==> config.mk <==
export PLATFORM = ihp-sg13g2
export DESIGN_NAME = key_tone_player
export DESIGN_NICKNAME = d
export VERILOG_FILES = /design/src/rtl/key_tone_player.sv
export SDC_FILE = /design/constraint.sdc
export NUM_CORES = 1
export LEC_CHECK = 0
export BUFFER_PORTS_ARGS = -buffer_cell sg13g2_buf_2
export CAP_MARGIN = 20
export CORE_AREA = 25 25 141 190
export DETAILED_ROUTE_END_ITERATION = 7
export DIE_AREA = 0 0 166 215
export GPL_ROUTABILITY_DRIVEN = 0
export PLACE_DENSITY = 0.73
export SLEW_MARGIN = 15
export SYNTH_ARGS = -nofsm -noshare
export SYNTH_HDL_FRONTEND = slang
export SYNTH_SLANG_ARGS = --single-unit
==> constraint.sdc <==
create_clock -name clk -period 1.65 [get_ports clk]
set_clock_uncertainty 0.15 [all_clocks]
set_input_delay 0.33 -clock clk [delete_from_list [all_inputs] [get_ports clk]]
set_output_delay 0.33 -clock clk [all_outputs]
set_load 0.01 [all_outputs]
==> src/rtl/key_tone_player.sv <==
// key_tone_player: turns each newly pressed keypad key into a fixed-length square-wave
// note on the beeper, followed by a silent gap.
//
// Ports:
//   clk       system clock
//   rst_n     asynchronous active-low reset
//   en        playback enable; low mutes and forces IDLE
//   key_code  latched key code from the keypad scanner (slow clock domain)
//   beep      square-wave drive to the beeper (registered)
//   playing   high while a note is sounding (registered)
//   note_idx  index of the current or last played note (registered)
//
// The 16 keys map to a major scale from C4 (index 0) to D6 (index 15). A key code is
// valid when bits [7:6] are 00 and bits [5:4] are 01 or 10; bits [3:0] select the note.
module key_tone_player #(
    parameter int unsigned CLK_HZ      = 50000000,
    parameter int unsigned NOTE_CYCLES = 25000000,
    parameter int unsigned GAP_CYCLES  = 2500000
) (
    input  logic       clk,
    input  logic       rst_n,
    input  logic       en,
    input  logic [7:0] key_code,
    output logic       beep,
    output logic       playing,
    output logic [3:0] note_idx
);

    localparam int unsigned FREQ_HZ [16] = '{
        262, 294, 330, 349, 392, 440, 494, 523,
        587, 659, 698, 784, 880, 988, 1047, 1175
    };

    // The lowest note has the longest half-period, so it sizes the phase counter.
    localparam int unsigned HALF_MAX = CLK_HZ / (2 * 262);
    localparam int unsigned PH_W     = (HALF_MAX > 2) ? $clog2(HALF_MAX) : 1;
    localparam int unsigned DUR_MAX  = (NOTE_CYCLES > GAP_CYCLES) ? NOTE_CYCLES : GAP_CYCLES;
    localparam int unsigned DUR_W    = (DUR_MAX > 2) ? $clog2(DUR_MAX) : 1;

    typedef enum logic [1:0] {
        StIdle,
        StPlay,
        StGap
    } state_e;

    // Half-period minus one per note; constant after elaboration.
    logic [PH_W-1:0] half_m1 [16];
    for (genvar i = 0; i < 16; i++) begin : g_half
        assign half_m1[i] = PH_W'(CLK_HZ / (2 * FREQ_HZ[i]) - 1);
    end

    logic [7:0]       s1_q, s2_q, s3_q;
    logic [7:0]       last_q, last_d;
    state_e           state_q, state_d;
    logic [PH_W-1:0]  phase_q, phase_d;
    logic [DUR_W-1:0] dur_q, dur_d;
    logic             beep_q, beep_d;
    logic             playing_q, playing_d;
    logic [3:0]       note_q, note_d;

    logic s3_valid;
    logic accept;

    // A code must be seen identical in two consecutive stages before it is accepted,
    // which filters single-cycle glitches from the slow scanner domain.
    always_comb begin
        s3_valid = (s3_q[7:6] == 2'b00) && ((s3_q[5:4] == 2'b01) || (s3_q[5:4] == 2'b10));
        accept   = (s2_q == s3_q) && s3_valid && (s3_q != last_q);
    end

    always_comb begin
        state_d   = state_q;
        phase_d   = phase_q;
        dur_d     = dur_q;
        beep_d    = beep_q;
        playing_d = playing_q;
        note_d    = note_q;
        // Accepted codes are remembered even while muted so that re-enabling
        // does not replay the last key.
        last_d    = accept ? s3_q : last_q;

        if (!en) begin
            state_d   = StIdle;
            phase_d   = '0;
            dur_d     = '0;
            beep_d    = 1'b0;
            playing_d = 1'b0;
        end else if (accept) begin
            // New note wins over any end-of-note or end-of-gap transition.
            state_d   = StPlay;
            note_d    = s3_q[3:0];
            phase_d   = '0;
            dur_d     = '0;
            beep_d    = 1'b0;
            playing_d = 1'b1;
        end else begin
            unique case (state_q)
                StIdle: begin
                    beep_d    = 1'b0;
                    playing_d = 1'b0;
                end
                StPlay: begin
                    if (dur_q == DUR_W'(NOTE_CYCLES - 1)) begin
                        state_d   = StGap;
                        dur_d     = '0;
                        phase_d   = '0;
                        beep_d    = 1'b0;
                        playing_d = 1'b0;
                    end else begin
                        dur_d = dur_q + DUR_W'(1);
                        if (phase_q == half_m1[note_q]) begin
                            phase_d = '0;
                            beep_d  = ~beep_q;
                        end else begin
                            phase_d = phase_q + PH_W'(1);
                        end
                    end
                end
                StGap: begin
                    beep_d    = 1'b0;
                    playing_d = 1'b0;
                    if (dur_q == DUR_W'(GAP_CYCLES - 1)) begin
                        state_d = StIdle;
                        dur_d   = '0;
                    end else begin
                        dur_d = dur_q + DUR_W'(1);
                    end
                end
                default: begin
                    state_d   = StIdle;
                    beep_d    = 1'b0;
                    playing_d = 1'b0;
                end
            endcase
        end
    end

    always_ff @(posedge clk or negedge rst_n) begin
        if (!rst_n) begin
            s1_q      <= 8'h00;
            s2_q      <= 8'h00;
            s3_q      <= 8'h00;
            last_q    <= 8'h00;
            state_q   <= StIdle;
            phase_q   <= '0;
            dur_q     <= '0;
            beep_q    <= 1'b0;
            playing_q <= 1'b0;
            note_q    <= 4'd0;
        end else begin
            s1_q      <= key_code;
            s2_q      <= s1_q;
            s3_q      <= s2_q;
            last_q    <= last_d;
            state_q   <= state_d;
            phase_q   <= phase_d;
            dur_q     <= dur_d;
            beep_q    <= beep_d;
            playing_q <= playing_d;
            note_q    <= note_d;
        end
    end

    assign beep     = beep_q;
    assign playing  = playing_q;
    assign note_idx = note_q;

endmodule

==> results of run 1 <==
worst register-to-register path, stage delays in order, from the launching register on:
cell	delay, ns
sg13g2_dfrbpq_2	0.19
sg13g2_buf_8	0.08
sg13g2_buf_8	0.07
sg13g2_buf_1	0.07
sg13g2_or2_1	0.12
sg13g2_buf_2	0.09
sg13g2_nor2_1	0.07
sg13g2_nand3_1	0.09
sg13g2_o21ai_1	0.07
sg13g2_nand4_1	0.17
sg13g2_nor4_2	0.16
sg13g2_buf_8	0.14
sg13g2_buf_8	0.09
sg13g2_o21ai_1	0.07
stage by stage:
step	instance area [sq um]	power, uW	hold slack (ns)	setup WS (ns)	util
2_1_floorplan	9210	2890	0.0336	0.00390	-
6_report	11200	5100	0.0425	-0.0898	0.596
4_1_cts	10900	5110	0.0393	-0.114	0.583
5_1_grt	11200	5240	0.0390	-0.140	0.596
3_3_place_gp	9810	2960	0.0338	-0.136	0.524
3_5_place_dp	9810	2970	0.0342	-0.157	0.524
where the power goes:
part / internal [uW] / switching, uW
Clock: 1480 / 643
Sequential: 2730 / 23.2
Combinational: 103 / 129
Total: 4300 / 796
final cells by class:
| class | count | area, sq um | area share |
|---|---|---|---|
| multi-input cells | 415 | 4440 | 0.397 |
| flip-flops and latches | 82 | 4040 | 0.361 |
| repair buffers | 183 | 1740 | 0.156 |
| clock buffers | 17 | 749 | 0.0671 |
| inverters | 22 | 123 | 0.0110 |
| clock inverters | 14 | 76.2 | 0.00682 |
layer usage:
metal	GRT usage	wire length [um]	vias up
Metal1	-	-	2380
Metal2	0.207	10500	2265
Metal3	0.0830	6230	230
Metal4	0.00930	1550	3
Metal5	0	33	-
final timing paths:
kind | startpoint | endpoint | slack (ns) | depth (start not counted)
max | note_idx[3]$_DFFE_PN0P_ | phase_q[12]$_DFFE_PN0P_ | -0.09 | 13
min | s1_q[4]$_DFF_PN0_ | s2_q[4]$_DFF_PN0_ | 0.04 | 0
max reg2reg | note_idx[3]$_DFFE_PN0P_ | phase_q[12]$_DFFE_PN0P_ | -0.09 | 13
min reg2reg | s1_q[4]$_DFF_PN0_ | s2_q[4]$_DFF_PN0_ | 0.04 | 0
max in group asynchronous | rst_n | s3_q[0]$_DFF_PN0_ | 0.82 | 3
min in group asynchronous | rst_n | dur_q[3]$_DFFE_PN0P_ | 0.28 | 2
timing repair:
item                                    4_1_cts  5_1_grt
cloned                                        0        0
hold buffers                                  8        0
pin swaps                                    13       28
resized for setup                            18       38
setup buffers                                 7       12
endpoints found under the setup margin       31       37
endpoints found under the hold margin         8        0
layout by cell type, fill, tap and decap left out, types with 3 or more instances in the layout:
| cell type | n |
|---|---|
| sg13g2_buf_1 | 113 |
| sg13g2_nor3_2 | 3 |
| sg13g2_a21o_1 | 4 |
| sg13g2_nor2b_1 | 10 |
| sg13g2_dfrbpq_1 | 71 |
| sg13g2_nand2_1 | 40 |
| sg13g2_nor4_1 | 5 |
| sg13g2_xnor2_1 | 14 |
| sg13g2_or3_1 | 4 |
| sg13g2_buf_2 | 47 |
| sg13g2_nand4_1 | 22 |
| sg13g2_a221oi_1 | 8 |
| sg13g2_and3_1 | 3 |
| sg13g2_o21ai_1 | 43 |
| sg13g2_or4_1 | 4 |
| sg13g2_and4_1 | 7 |
| sg13g2_nand3_1 | 31 |
| sg13g2_dlygate4sd3_1 | 8 |
| sg13g2_mux2_1 | 19 |
| sg13g2_nor3_1 | 10 |
| sg13g2_dfrbpq_2 | 11 |
| sg13g2_a21oi_2 | 7 |
| sg13g2_nand2b_1 | 12 |
| sg13g2_nor2_1 | 43 |
| sg13g2_nor2b_2 | 5 |
| sg13g2_or2_1 | 7 |
| sg13g2_nand3b_1 | 4 |
| sg13g2_inv_1 | 34 |
| sg13g2_a22oi_1 | 23 |
| sg13g2_xor2_1 | 21 |
| sg13g2_nor4_2 | 7 |
| sg13g2_buf_8 | 14 |
| sg13g2_a21oi_1 | 23 |
| sg13g2_and2_1 | 24 |
| sg13g2_buf_16 | 17 |
sequential cells by signal, indices dropped and copies added (netlist names):
signal	flops
beep	1
dur_q	25
last_q	8
note_idx	4
phase_q	17
playing	1
s1_q	8
s2_q	8
s3_q	8
state_q	2
kinds of logic (layout without fill, tap and decap cells):
| group | after synthesis | after routing |
|---|---|---|
| simple gates | 252 | 252 |
| compound gates | 109 | 109 |
| flops | 82 | 82 |
| buf+inv | 75 | 236 |
| xor+xnor | 35 | 35 |
| mux | 19 | 19 |
==> results.txt, run 1 <==
The share of the cycle needed by the critical path after routing came out at 1.05. The die width is 166 um. The sum of negative setup slack is -1.15 ns. The number of nets still failing antenna checks after routing is 0. For this run, the number of standard cells in the final layout without fillers is 733. The number of cell rows came out at 43. Dividing the detail-routed wire length by the instance count gives 25.0 um. The count of inserted tapcells is 0. The average vias per placed instance came out at 6.65. After synthesis, the most frequently instantiated cells are sg13g2_dfrbpq_1 (82), sg13g2_nor2_1 (44), sg13g2_o21ai_1 (43). The detailed placer's ending HPWL is 13.6 mm. The number of antenna repair diodes came out at 0. Traced cell by cell, the critical path runs through buf_8, buf_8, buf_1, or2_1, buf_2, nor2_1, nand3_1, o21ai_1, nand4_1, nor4_2, buf_8, buf_8, o21ai_1. Setup violations remaining at the end of the flow were counted as 17. The compound-gate portion of the synthesized area is 0.119. From bottom edge to top edge, the die measures 215 um. The overall routing resource usage is 0.0704. The cell total after placement is 675. The hold violation total from the final report is 0. The simple-gate area share of the yosys netlist came out at 0.257. The cell that appears most often on the critical path is sg13g2_buf_8. The top cell type's share of synthesized area is 0.436. The max-fanout violation count is 1. The total core area came out at 18700 sq um. Of the cells placed in the final design, the portion with a size suffix greater than 1 is 0.172. Setup repair after global routing could not meet its margin everywhere. The number of levels the H-tree was split into is 4. The arrival time of data at the critical path endpoint came out at 1.77 ns. In the post-route analysis, the smallest setup slack over all paths is -0.0898 ns. The worst setup path is captured at a flop. The total wire length came out at 18.3 mm.

The via count of the first global-routing pass is 4586. The clock latency reported for the late side of the worst-skew pair is 0.30 ns. By area the synthesized netlist is led by sg13g2_dfrbpq_1 (44%), sg13g2_o21ai_1 (4.2%), sg13g2_mux2_1 (3.7%).

The number of vias in the routed layout came out at 4878. The worst setup path category is flop to flop. In this design, the largest share of critical-path delay is due to simple AND/OR/NAND/NOR gates.

In this run the tool buffered the top-level ports with 16 buffer cells. The largest buffer count on any clock path is 2. Clock-pin slew was measured on the worst setup and hold paths at 0.03 ns. The layout-stage area growth over the synthesis result came out at 21.3%. The clock tree from TritonCTS is done. For this run, the register share of the synthesized area comes to 0.436. By area, the combinational part of the netlist is dominated by simple AND/OR/NAND/NOR gates. The minimum period implied by the final worst setup slack came out at 1.74 ns.

Clock tree synthesis selected as its root buffer the cell sg13g2_buf_8. Clock tree synthesis found a total of 82 sinks. The highest achievable clock rate is 575 MHz. The detailed router finished its first iteration with 428 violations. For this configuration, the core starts out at a cell density of 0.492. The worst setup path is launched from a flop. Of the total synthesized cell area, the portion taken by XOR and XNOR cells is 0.0552. The worst hold path belongs to the class flop to flop. The initial antenna violation count is 0.

The first TritonRoute pass finished after 5 iterations. Clock tree synthesis inserted a total of 17 buffers. Fill cells in the final layout number 950. In this run, distinct cell masters in the synthesized netlist total 37.

The final count of pins violating max slew is 0. The power density normalized to cell area is 457 nW/um^2. The die covers 35700 sq um. The post-synthesis net count came out at 583. The slowest stage cell on the critical path is sg13g2_dfrbpq_2. The total global routing overflow is 0.

The share of synthesized area spent on multiplexers is 0.0374. Together, buffers and inverters on the worst path number 6. The checks that failed: max-fanout violations, negative setup slack. The first global-routing pass estimated 29.3 mm of wire. The headroom to the max-slew limit came out at 0.901. The number of nets in the finished design came out at 732. The flow ran to the end, but the final reports show violations.

The post-synthesis cell count came out at 572. The reported leakage power is 0.551 uW. A synthesized cell averages 16.1 sq um. The total of flip-flops plus latches after synthesis came out at 82.

The total DRC errors in the routed layout came out at 0. For this run, the leading register cell type out of synthesis is sg13g2_dfrbpq_1. Yosys instantiated no cell more often than sg13g2_dfrbpq_1.

The slew at the pin closest to its max-slew limit came out at 0.248 ns. The largest single stage delay on the critical path is 0.19 ns. The cell area after synthesis is 9210 sq um.

The worst supply voltage drop on vdd is 0.00539 V. Of all cell types, the one taking the most synthesized area is sg13g2_dfrbpq_1. At the worst endpoint, the required time is 1.68 ns. 17 I/O pins were placed.

The number of maximum-capacitance violations is 0. The maximum number of pins on one net before global-route repair is 17. The maximum fanout along the worst path is 8. The count of synthesis-stage warnings from yosys is 1.
(Power assumes the default switching activity.)
==> run 2: changes to the inputs <==
- ABC_AREA: not set -> 1
- CORE_AREA: 25 25 141 190 -> 25 25 134 179
- DIE_AREA: 0 0 166 215 -> 0 0 159 204
- SETUP_SLACK_MARGIN: not set -> 0.05
==> run 2 against run 1 <==
  * The flow still finishes with violations (max-fanout violations, negative setup slack)
  * Global-route usage down 0.68 points
  * Critical path depth up 3
  * Sequential power up 2%
  * Register-to-register slack better by 0.08 ns
  * Sequential cell count unchanged
  * Sequential share of layout area up 3.7 points
  * Total power grew 1.9%
  * Synthesized area is 13% lower
  * Clock-buffer cell count unchanged
  * Largest power group unchanged
  * Highest routed layer unchanged
==> results.txt, run 2 <==
dur_q holds more flip-flops than any other register. The largest buffer count on any clock path came out at 2 (unchanged). The layout filler cell count is 836 (-12%).

The number of antenna repair diodes came out at 0 (unchanged). The slew at the pin closest to its max-slew limit is 0.243 ns (-0.00566 ns). The largest stage delay on the critical path is 0.24 ns (+0.05 ns).

The unique cell type count in the Yosys netlist is 30 (-19%). The clock latency reported for the late side of the worst-skew pair is 0.30 ns (about the same). The number of vias in the routed layout was 4140 (-15%). The final hold slack is 0.0427 ns (+0.000264 ns). The xor/xnor cell area share of the yosys netlist came to 0.0524 (-0.00273). The cell area after synthesis came out at 8030 sq um (-13%).

The reported leakage power is 0.458 uW (-17%). The routed length on Metal3 is 5.33 mm (-14%). The checks that failed: max-fanout violations, negative setup slack.

The number of I/O pins came out at 17 (unchanged). The tree is rooted in a sg13g2_buf_8. TritonCTS built the clock tree. The number of flip-flops under the largest register name is 25 (unchanged). The via count of the first global-routing pass is 3813 (-17%).

The Metal4 routed wirelength is 1.29 mm (-17%). The sum of negative setup slack is -0.0191 ns (+1.13 ns). By area, the combinational part of the netlist is dominated by simple AND/OR/NAND/NOR gates.

The library cell used most frequently in the layout, excluding fill and tap cells, is sg13g2_nand2_1. The slowest stage cell on the critical path is sg13g2_dfrbpq_2. The launching element type of the critical path is a flop.

The clock sink count came out at 82 (unchanged). The share of layout cells above drive strength 1 was 0.260 (+0.0884). The area taken by flip-flops and latches is 4050 sq um (+0.31%).

The average vias per placed instance came out at 6.09 (-8.5%). The overall routing resource usage came out at 0.0636 (-0.00681). The top cell type's share of synthesized area is 0.500 (+0.0642). The number of buffers inserted during clock tree synthesis came out at 17 (unchanged).

The total chip power came to 5200 uW (+1.9%). In the layout the commonest cells are sg13g2_nand2_1 (90), sg13g2_buf_1 (71), sg13g2_dfrbpq_1 (64), sg13g2_inv_1 (57), sg13g2_nor2_1 (52). The run finished, with violations left.

The utilization after layout came out at 0.620 (+0.0237). The max-fanout violation count came out at 1 (unchanged). The count of synthesis-stage warnings from yosys came out at 1 (unchanged). The simple-gate area share of the yosys netlist was 0.327 (+0.0695).

The total core area is 16400 sq um (-12%). The largest registers in the layout are dur_q x25, phase_q x17. The global-route wire length before repair is 24.0 mm (-18%).

The maximum fanout along the worst path is 6 (-2). The final count of pins violating max slew was 0 (unchanged). The share of synthesized area occupied by flip-flops and latches came to 0.500 (+0.0642). The total wire length came out at 15.5 mm (-16%). The number of nets still failing antenna checks after routing was 0 (unchanged). The startpoint identified for the worst register-to-register timing path is note_idx[2]$_DFFE_PN0P_.

The mean post-synth cell area was 14.8 sq um (-8.0%). The minimum setup slack in the final design is -0.0112 ns (+0.0786 ns). The total DRC errors in the routed layout came out at 0 (unchanged). By instance count, the leading cell after synthesis is sg13g2_nand2_1. The highest achievable clock rate is 602 MHz (+4.7%). The power density normalized to cell area came out at 511 nW/um^2 (+12%). The number of levels the H-tree was split into came out at 4 (unchanged). The critical path in this run is classified as flop to flop. The signal on the critical path passes through inv_4, nand2_2, nand3_1, nand2_2, nor2_1, nor2_1, nand2_1, nor2_1, nand2_1, nor2_2, nand2_2, nand2_2, nand2_2, buf_1, nand3_1, nand2_1. From synthesis to final layout, the design area changed by 26.7%. The cell total after placement came out at 607 (-10%). The routed length on Metal2 came out at 8.84 mm (-16%). The beginning of the worst hold path is s1_q[6]$_DFF_PN0_.

The predominant post-synthesis flop cell is sg13g2_dfrbpq_1. The first-pass iteration count of the detailed router came out at 4 (-1). The element type at the critical path end is a flop. The number of cell rows came to 40 (-7.0%).

The number of DRC violations after detailed-routing iteration 0 is 312 (-27%). The share of synthesized area spent on multiplexers was 0 (-0.0374). The clock transition at the registers of the reported paths came out at 0.03 ns (about the same).

The non-filler instance count after layout was 680 (-7.2%). The commonest cells after synthesis are sg13g2_nand2_1 (115), sg13g2_dfrbpq_1 (82), sg13g2_nor2_1 (74). The biggest area contributor in the post-synthesis netlist is sg13g2_dfrbpq_1.

The arrival time of data at the critical path endpoint was 1.69 ns (-0.08 ns). The final setup violation count came out at 4 (-13). The compound-gate portion of the synthesized area came out at 0.0567 (-0.0624). The headroom to the max-slew limit came out at 0.903 (+0.00226). The number of nets in the finished design came out at 679 (-7.2%).

The die outline height is 204 um (-5.1%). The footprint of the multi-input gates is 3800 sq um (-14%). The post-synthesis cell count came out at 542 (-5.2%).

The hold violation total from the final report came out at 0 (unchanged). The topmost layer with routed signal wires is Metal5. The average detailed-routed wire length per instance is 22.7 um (-9.0%).

The initial antenna violation count is 0 (unchanged). The worst hold path class is flop to flop. The full die area came out at 32400 sq um (-9.1%). The total of flip-flops plus latches after synthesis came out at 82 (unchanged). Among the stages of the critical path, the cell type that occurs most often is sg13g2_nand2_2. The worst supply voltage drop on vdd was 0.00622 V (+15%).

The post-synthesis net count is 553 (-5.1%). The total global routing overflow came out at 0 (unchanged). The count of inserted tapcells came out at 0 (unchanged). The detailed placer's ending HPWL is 11.1 mm (-18%). The minimum period implied by the final worst setup slack is 1.66 ns (-0.0786 ns). The share of the cycle needed by the critical path after routing came out at 1.01 (-0.0476). The required time at the endpoint of the critical path came out at 1.68 ns (about the same). The effective utilization at floorplan is 0.489 (-0.00248). The die width came out at 159 um (-4.2%). The number of maximum-capacitance violations came out at 0 (unchanged). The port buffer count came out at 16 (unchanged). Setup repair after global routing could not meet its margin everywhere.

The most critical setup path has its startpoint at note_idx[2]$_DFFE_PN0P_. The maximum number of pins on one net before global-route repair is 17 (unchanged). By area the synthesized netlist is led by sg13g2_dfrbpq_1 (50%), sg13g2_nand2_1 (10%), sg13g2_nor2_1 (6.7%).
-- run 2: cell types whose count changed in the layout (fill, tap and decap cells not counted), sizes merged, moves of 13 or more --
cell   delta
nand2    +84
buf      -62
nor2     +34
inv      +32
and2     -23
a22oi    -21
mux2     -19
nor3     +17
o21ai    -15
xor2     -14
a21oi    -13
nand4    -13
-- run 2: report_power, final --
group	total [uW]	switching [uW]	internal (uW)
Combinational	279	162	117
Clock	2120	645	1470
Sequential	2800	30.8	2770
Total	5200	837	4360
-- run 2: final timing paths --
| path | end | slack, ns | depth (start not counted) |
|---|---|---|---|
| worst max-delay path | phase_q[16]$_DFFE_PN0P_ | -0.01 | 16 |
| max in group asynchronous | s1_q[2]$_DFF_PN0_ | 0.72 | 3 |
| min in group asynchronous | beep$_DFFE_PN0P_ | 0.26 | 2 |
| worst min-delay path | s2_q[6]$_DFF_PN0_ | 0.04 | 0 |
| worst max register to register | phase_q[16]$_DFFE_PN0P_ | -0.01 | 16 |
| worst min register to register | s2_q[6]$_DFF_PN0_ | 0.04 | 0 |
-- run 2: cells by family (layout without fill, tap and decap cells) --
group,Yosys count,after routing
compound gates,49,49
xor+xnor,29,29
buf+inv,68,206
flops,82,82
simple gates,314,314
-- run 2: metal layers --
layer | track usage | vias up
Metal1 | - | 2085
Metal3 | 0.0789 | 208
Metal2 | 0.185 | 1843
Metal5 | 0 | -
Metal4 | 0.00400 | 4
-- run 2: area by class of cell --
type,count,share of cell area
Clock inverter,14,0.00749
Clock buffer,17,0.0737
Inverter,54,0.0319
Timing Repair Buffer,121,0.116
Sequential cell,82,0.398
Multi-Input combinational cell,392,0.373
-- run 2: repair_timing --
item	in CTS	in global routing
pin swaps	9	47
setup endpoints to repair	26	44
resized for setup	25	85
hold endpoints to repair	8	0
hold buffers	8	0
setup buffers	9	25
-- run 2: metrics by stage --
stage	area [sq um]	worst slack [ns]
floorplan	8030	0.113
global placement	8520	0.0283
detailed placement	8520	-0.0173
CTS	9620	0.0520
global route	10200	-0.128
finish	10200	-0.0112
-- run 2: worst max-delay path, delay by kind of cell (launching register included) --
kind	cells	cell delay [ns]
buf+inv	2	0.15
flops	1	0.24
simple gates	14	1.00
==> run 3: changes to the inputs <==
- ABC_AREA: 1 -> not set
- CORE_AREA: 25 25 134 179 -> 22 22 138 187
- DIE_AREA: 0 0 159 204 -> 0 0 160 209
==> run 3 against run 2 <==
  * Clock-buffer cell count is the same
  * The run still ends with max-fanout violations, negative setup slack unresolved
  * Critical path depth shrank 6
  * First-iteration DRC count grew 25%
  * Sequential share of layout area shrank 4.1 points
  * Fmax shrank 6.3%
  * Worst setup slack lost 0.11 ns
  * Clock power is essentially flat
  * Cell count grew 9.6%
==> results.txt, run 3 (same netlist as run 1, synthesis figures left out) <==
The total chip power came out at 5140 uW (-1.2%). The final reports fail on max-fanout violations, negative setup slack. The total core area is 18800 sq um (+15%). The final setup violation count is 18 (+14). The start of the worst register-to-register path is note_idx[1]$_DFFE_PN0P_.

The utilization after layout is 0.600 (-0.0202). The die outline height is 209 um (+2.5%). The slew at the pin closest to its max-slew limit came out at 0.261 ns (+0.0187 ns). The worst hold path belongs to the class flop to flop. The largest stage delay on the critical path was 0.22 ns (-0.02 ns). The effective utilization at floorplan came to 0.490 (about the same). The worst supply voltage drop on vdd is 0.00980 V (+58%). The die width is 160 um (+0.63%). The number of vias in the routed layout came out at 4886 (+18%).

The count of inserted tapcells is 0 (unchanged). The initial antenna violation count came out at 0 (unchanged). The reported leakage power was 0.556 uW (+21%).

The first-pass iteration count of the detailed router came out at 4 (unchanged). Setup repair after global routing could not meet its margin everywhere. The tree is rooted in a sg13g2_buf_8. The headroom to the max-slew limit is 0.896 (-0.00746). The most common cell after layout, fill and taps aside is sg13g2_buf_1. The worst reg-to-reg setup slack is -0.12 ns (-0.11 ns).

The number of nets in the finished design is 744 (+9.6%). The average detailed-routed wire length per instance is 25.0 um (+9.8%). The detailed placer's ending HPWL is 13.8 mm (+24%). Tracing the worst setup path back leads to its startpoint at note_idx[1]$_DFFE_PN0P_. The clock sink count came out at 82 (unchanged).

The number of buffers inserted during clock tree synthesis is 17 (unchanged). The maximum number of pins on one net before global-route repair came to 17 (unchanged). Counting stages on the worst path, the most repeated cell is sg13g2_buf_2. The clock tree from TritonCTS is done.

The number of nets still failing antenna checks after routing is 0 (unchanged). The total global routing overflow is 0 (unchanged). The total DRC errors in the routed layout was 0 (unchanged). The port buffer count came out at 16 (unchanged). The slowest stage of the critical path belongs to the cell sg13g2_dfrbpq_2. The share of layout cells above drive strength 1 is 0.166 (-0.0939).

The global-route wire length before repair came out at 28.6 mm (+19%). The power density normalized to cell area is 455 nW/um^2 (-11%). In this run the critical register-to-register path is captured at phase_q[2]$_DFFE_PN0P_.

Leaving out fill and tap cells, the most frequent cells in the layout are sg13g2_buf_1 (125), sg13g2_dfrbpq_1 (74), sg13g2_o21ai_1 (43), sg13g2_nor2_1 (43), sg13g2_buf_2 (42). The total wire length came out at 18.6 mm (+20%). The highest achievable clock rate is 564 MHz (-6.3%). The number of DRC violations after detailed-routing iteration 0 came out at 389 (+25%). The largest buffer count on any clock path came out at 2 (unchanged). The share of the cycle needed by the critical path after routing is 1.07 (+0.0674). The maximum fanout along the worst path came out at 7 (+1).

The final count of pins violating max slew came to 0 (unchanged). The required time at the endpoint of the critical path is 1.66 ns (-0.02 ns). The max-fanout violation count came to 1 (unchanged).

The worst reg-to-reg path cell count came out at 10 (-6). The capturing instance or port of the critical path is phase_q[2]$_DFFE_PN0P_. The minimum setup slack in the final design came out at -0.122 ns (-0.111 ns).

The number of maximum-capacitance violations came out at 0 (unchanged). The layout-stage area growth over the synthesis result came out at 22.5%. The worst setup path is launched from a flop.

The worst setup path is captured at a flop. The overall routing resource usage is 0.0735 (+0.00987). The final hold slack came out at 0.0417 ns (-0.000979 ns).

The full die area is 33400 sq um (+3.1%). The number of flip-flops under the largest register name is 25 (unchanged). The signal on the critical path passes through buf_4, nor2b_2, buf_2, nand2_1, a21oi_1, or4_1, nand4_1, nor4_2, buf_2, a221oi_1. The arrival time of data at the critical path endpoint is 1.78 ns (+0.09 ns). The run finished, with violations left. The via count of the first global-routing pass came out at 4453 (+17%). The average vias per placed instance came to 6.56 (+7.7%). The number of antenna repair diodes is 0 (unchanged).

The number of levels the H-tree was split into is 4 (unchanged). The number of I/O pins came out at 17 (unchanged). By startpoint and endpoint, the worst setup path is classified as flop to flop. The clock transition at the registers of the reported paths came out at 0.03 ns (about the same). Counting flops per register, the top entry is dur_q. The clock latency reported for the late side of the worst-skew pair is 0.30 ns (about the same).

In the final layout, the registers with the most flip-flops are dur_q x25, phase_q x17. The number of cell rows is 43 (+7.5%). The hold violation total from the final report is 0 (unchanged). The minimum period implied by the final worst setup slack came out at 1.77 ns (+0.111 ns).
==> run 3: report_power, final <==
| group | switching [uW] | total [uW] | internal (uW) |
|---|---|---|---|
| Sequential | 20.1 | 2750 | 2720 |
| Clock | 662 | 2140 | 1470 |
| Combinational | 139 | 254 | 115 |
| Total | 821 | 5140 | 4310 |
==> run 3: layout make-up <==
type / count / area [sq um]
multi-input cells: 415 / 4450
clock inverters: 14 / 76.2
fillers: 940 / 7520
flip-flops and latches: 82 / 4030
repair buffers: 195 / 1860
inverters: 22 / 120
clock buffers: 17 / 749
==> run 3: how the worst min path moves through the flow <==
stage	to	depth (start not counted)	slack, ns	start
floorplan	s2_q[0]$_DFF_PN0_	0	0.03	s1_q[0]$_DFF_PN0_
global placement	s2_q[1]$_DFF_PN0_	0	0.03	s1_q[1]$_DFF_PN0_
detailed placement	s2_q[0]$_DFF_PN0_	0	0.03	s1_q[0]$_DFF_PN0_
CTS	s2_q[1]$_DFF_PN0_	0	0.04	s1_q[1]$_DFF_PN0_
global route	s2_q[7]$_DFF_PN0_	0	0.04	s1_q[7]$_DFF_PN0_
finish	s2_q[0]$_DFF_PN0_	0	0.04	s1_q[0]$_DFF_PN0_
==> run 3: worst max-delay path: cells and delay by family (launching register included) <==
kind	cells	cell delay, ns
simple gates	5	0.66
buf+inv	3	0.41
flops	1	0.22
compound gates	2	0.19
==> run 3: per-layer routing <==
layer   vias up  wire length [um]  GRT usage
Metal1     2408                 -          -
Metal2     2202             10500      0.211
Metal3      270              6240     0.0896
Metal4        6              1810    0.00912
Metal5        -                43          0
==> run 3: per-stage QoR <==
| stage | TNS [ns] | instance area, sq um | cells | setup WS [ns] |
|---|---|---|---|---|
| final | -1.70 | 11300 | 745 | -0.122 |
| after global routing | -4.40 | 11300 | 745 | -0.225 |
| after CTS | -1.12 | 11000 | 732 | -0.0937 |
| after detailed placement | -2.29 | 9810 | 679 | -0.180 |
| after global placement | -1.83 | 9810 | 679 | -0.154 |
| after floorplan | 0 | 9210 | 572 | 0.0419 |
==> run 3: timing repair <==
action                                 CTS  global route
pin swaps                               11            14
endpoints found under the hold margin    8             0
gates resized for setup                 23            36
setup endpoints to repair               38            39
setup buffers                           14            14
hold buffers                             8             0
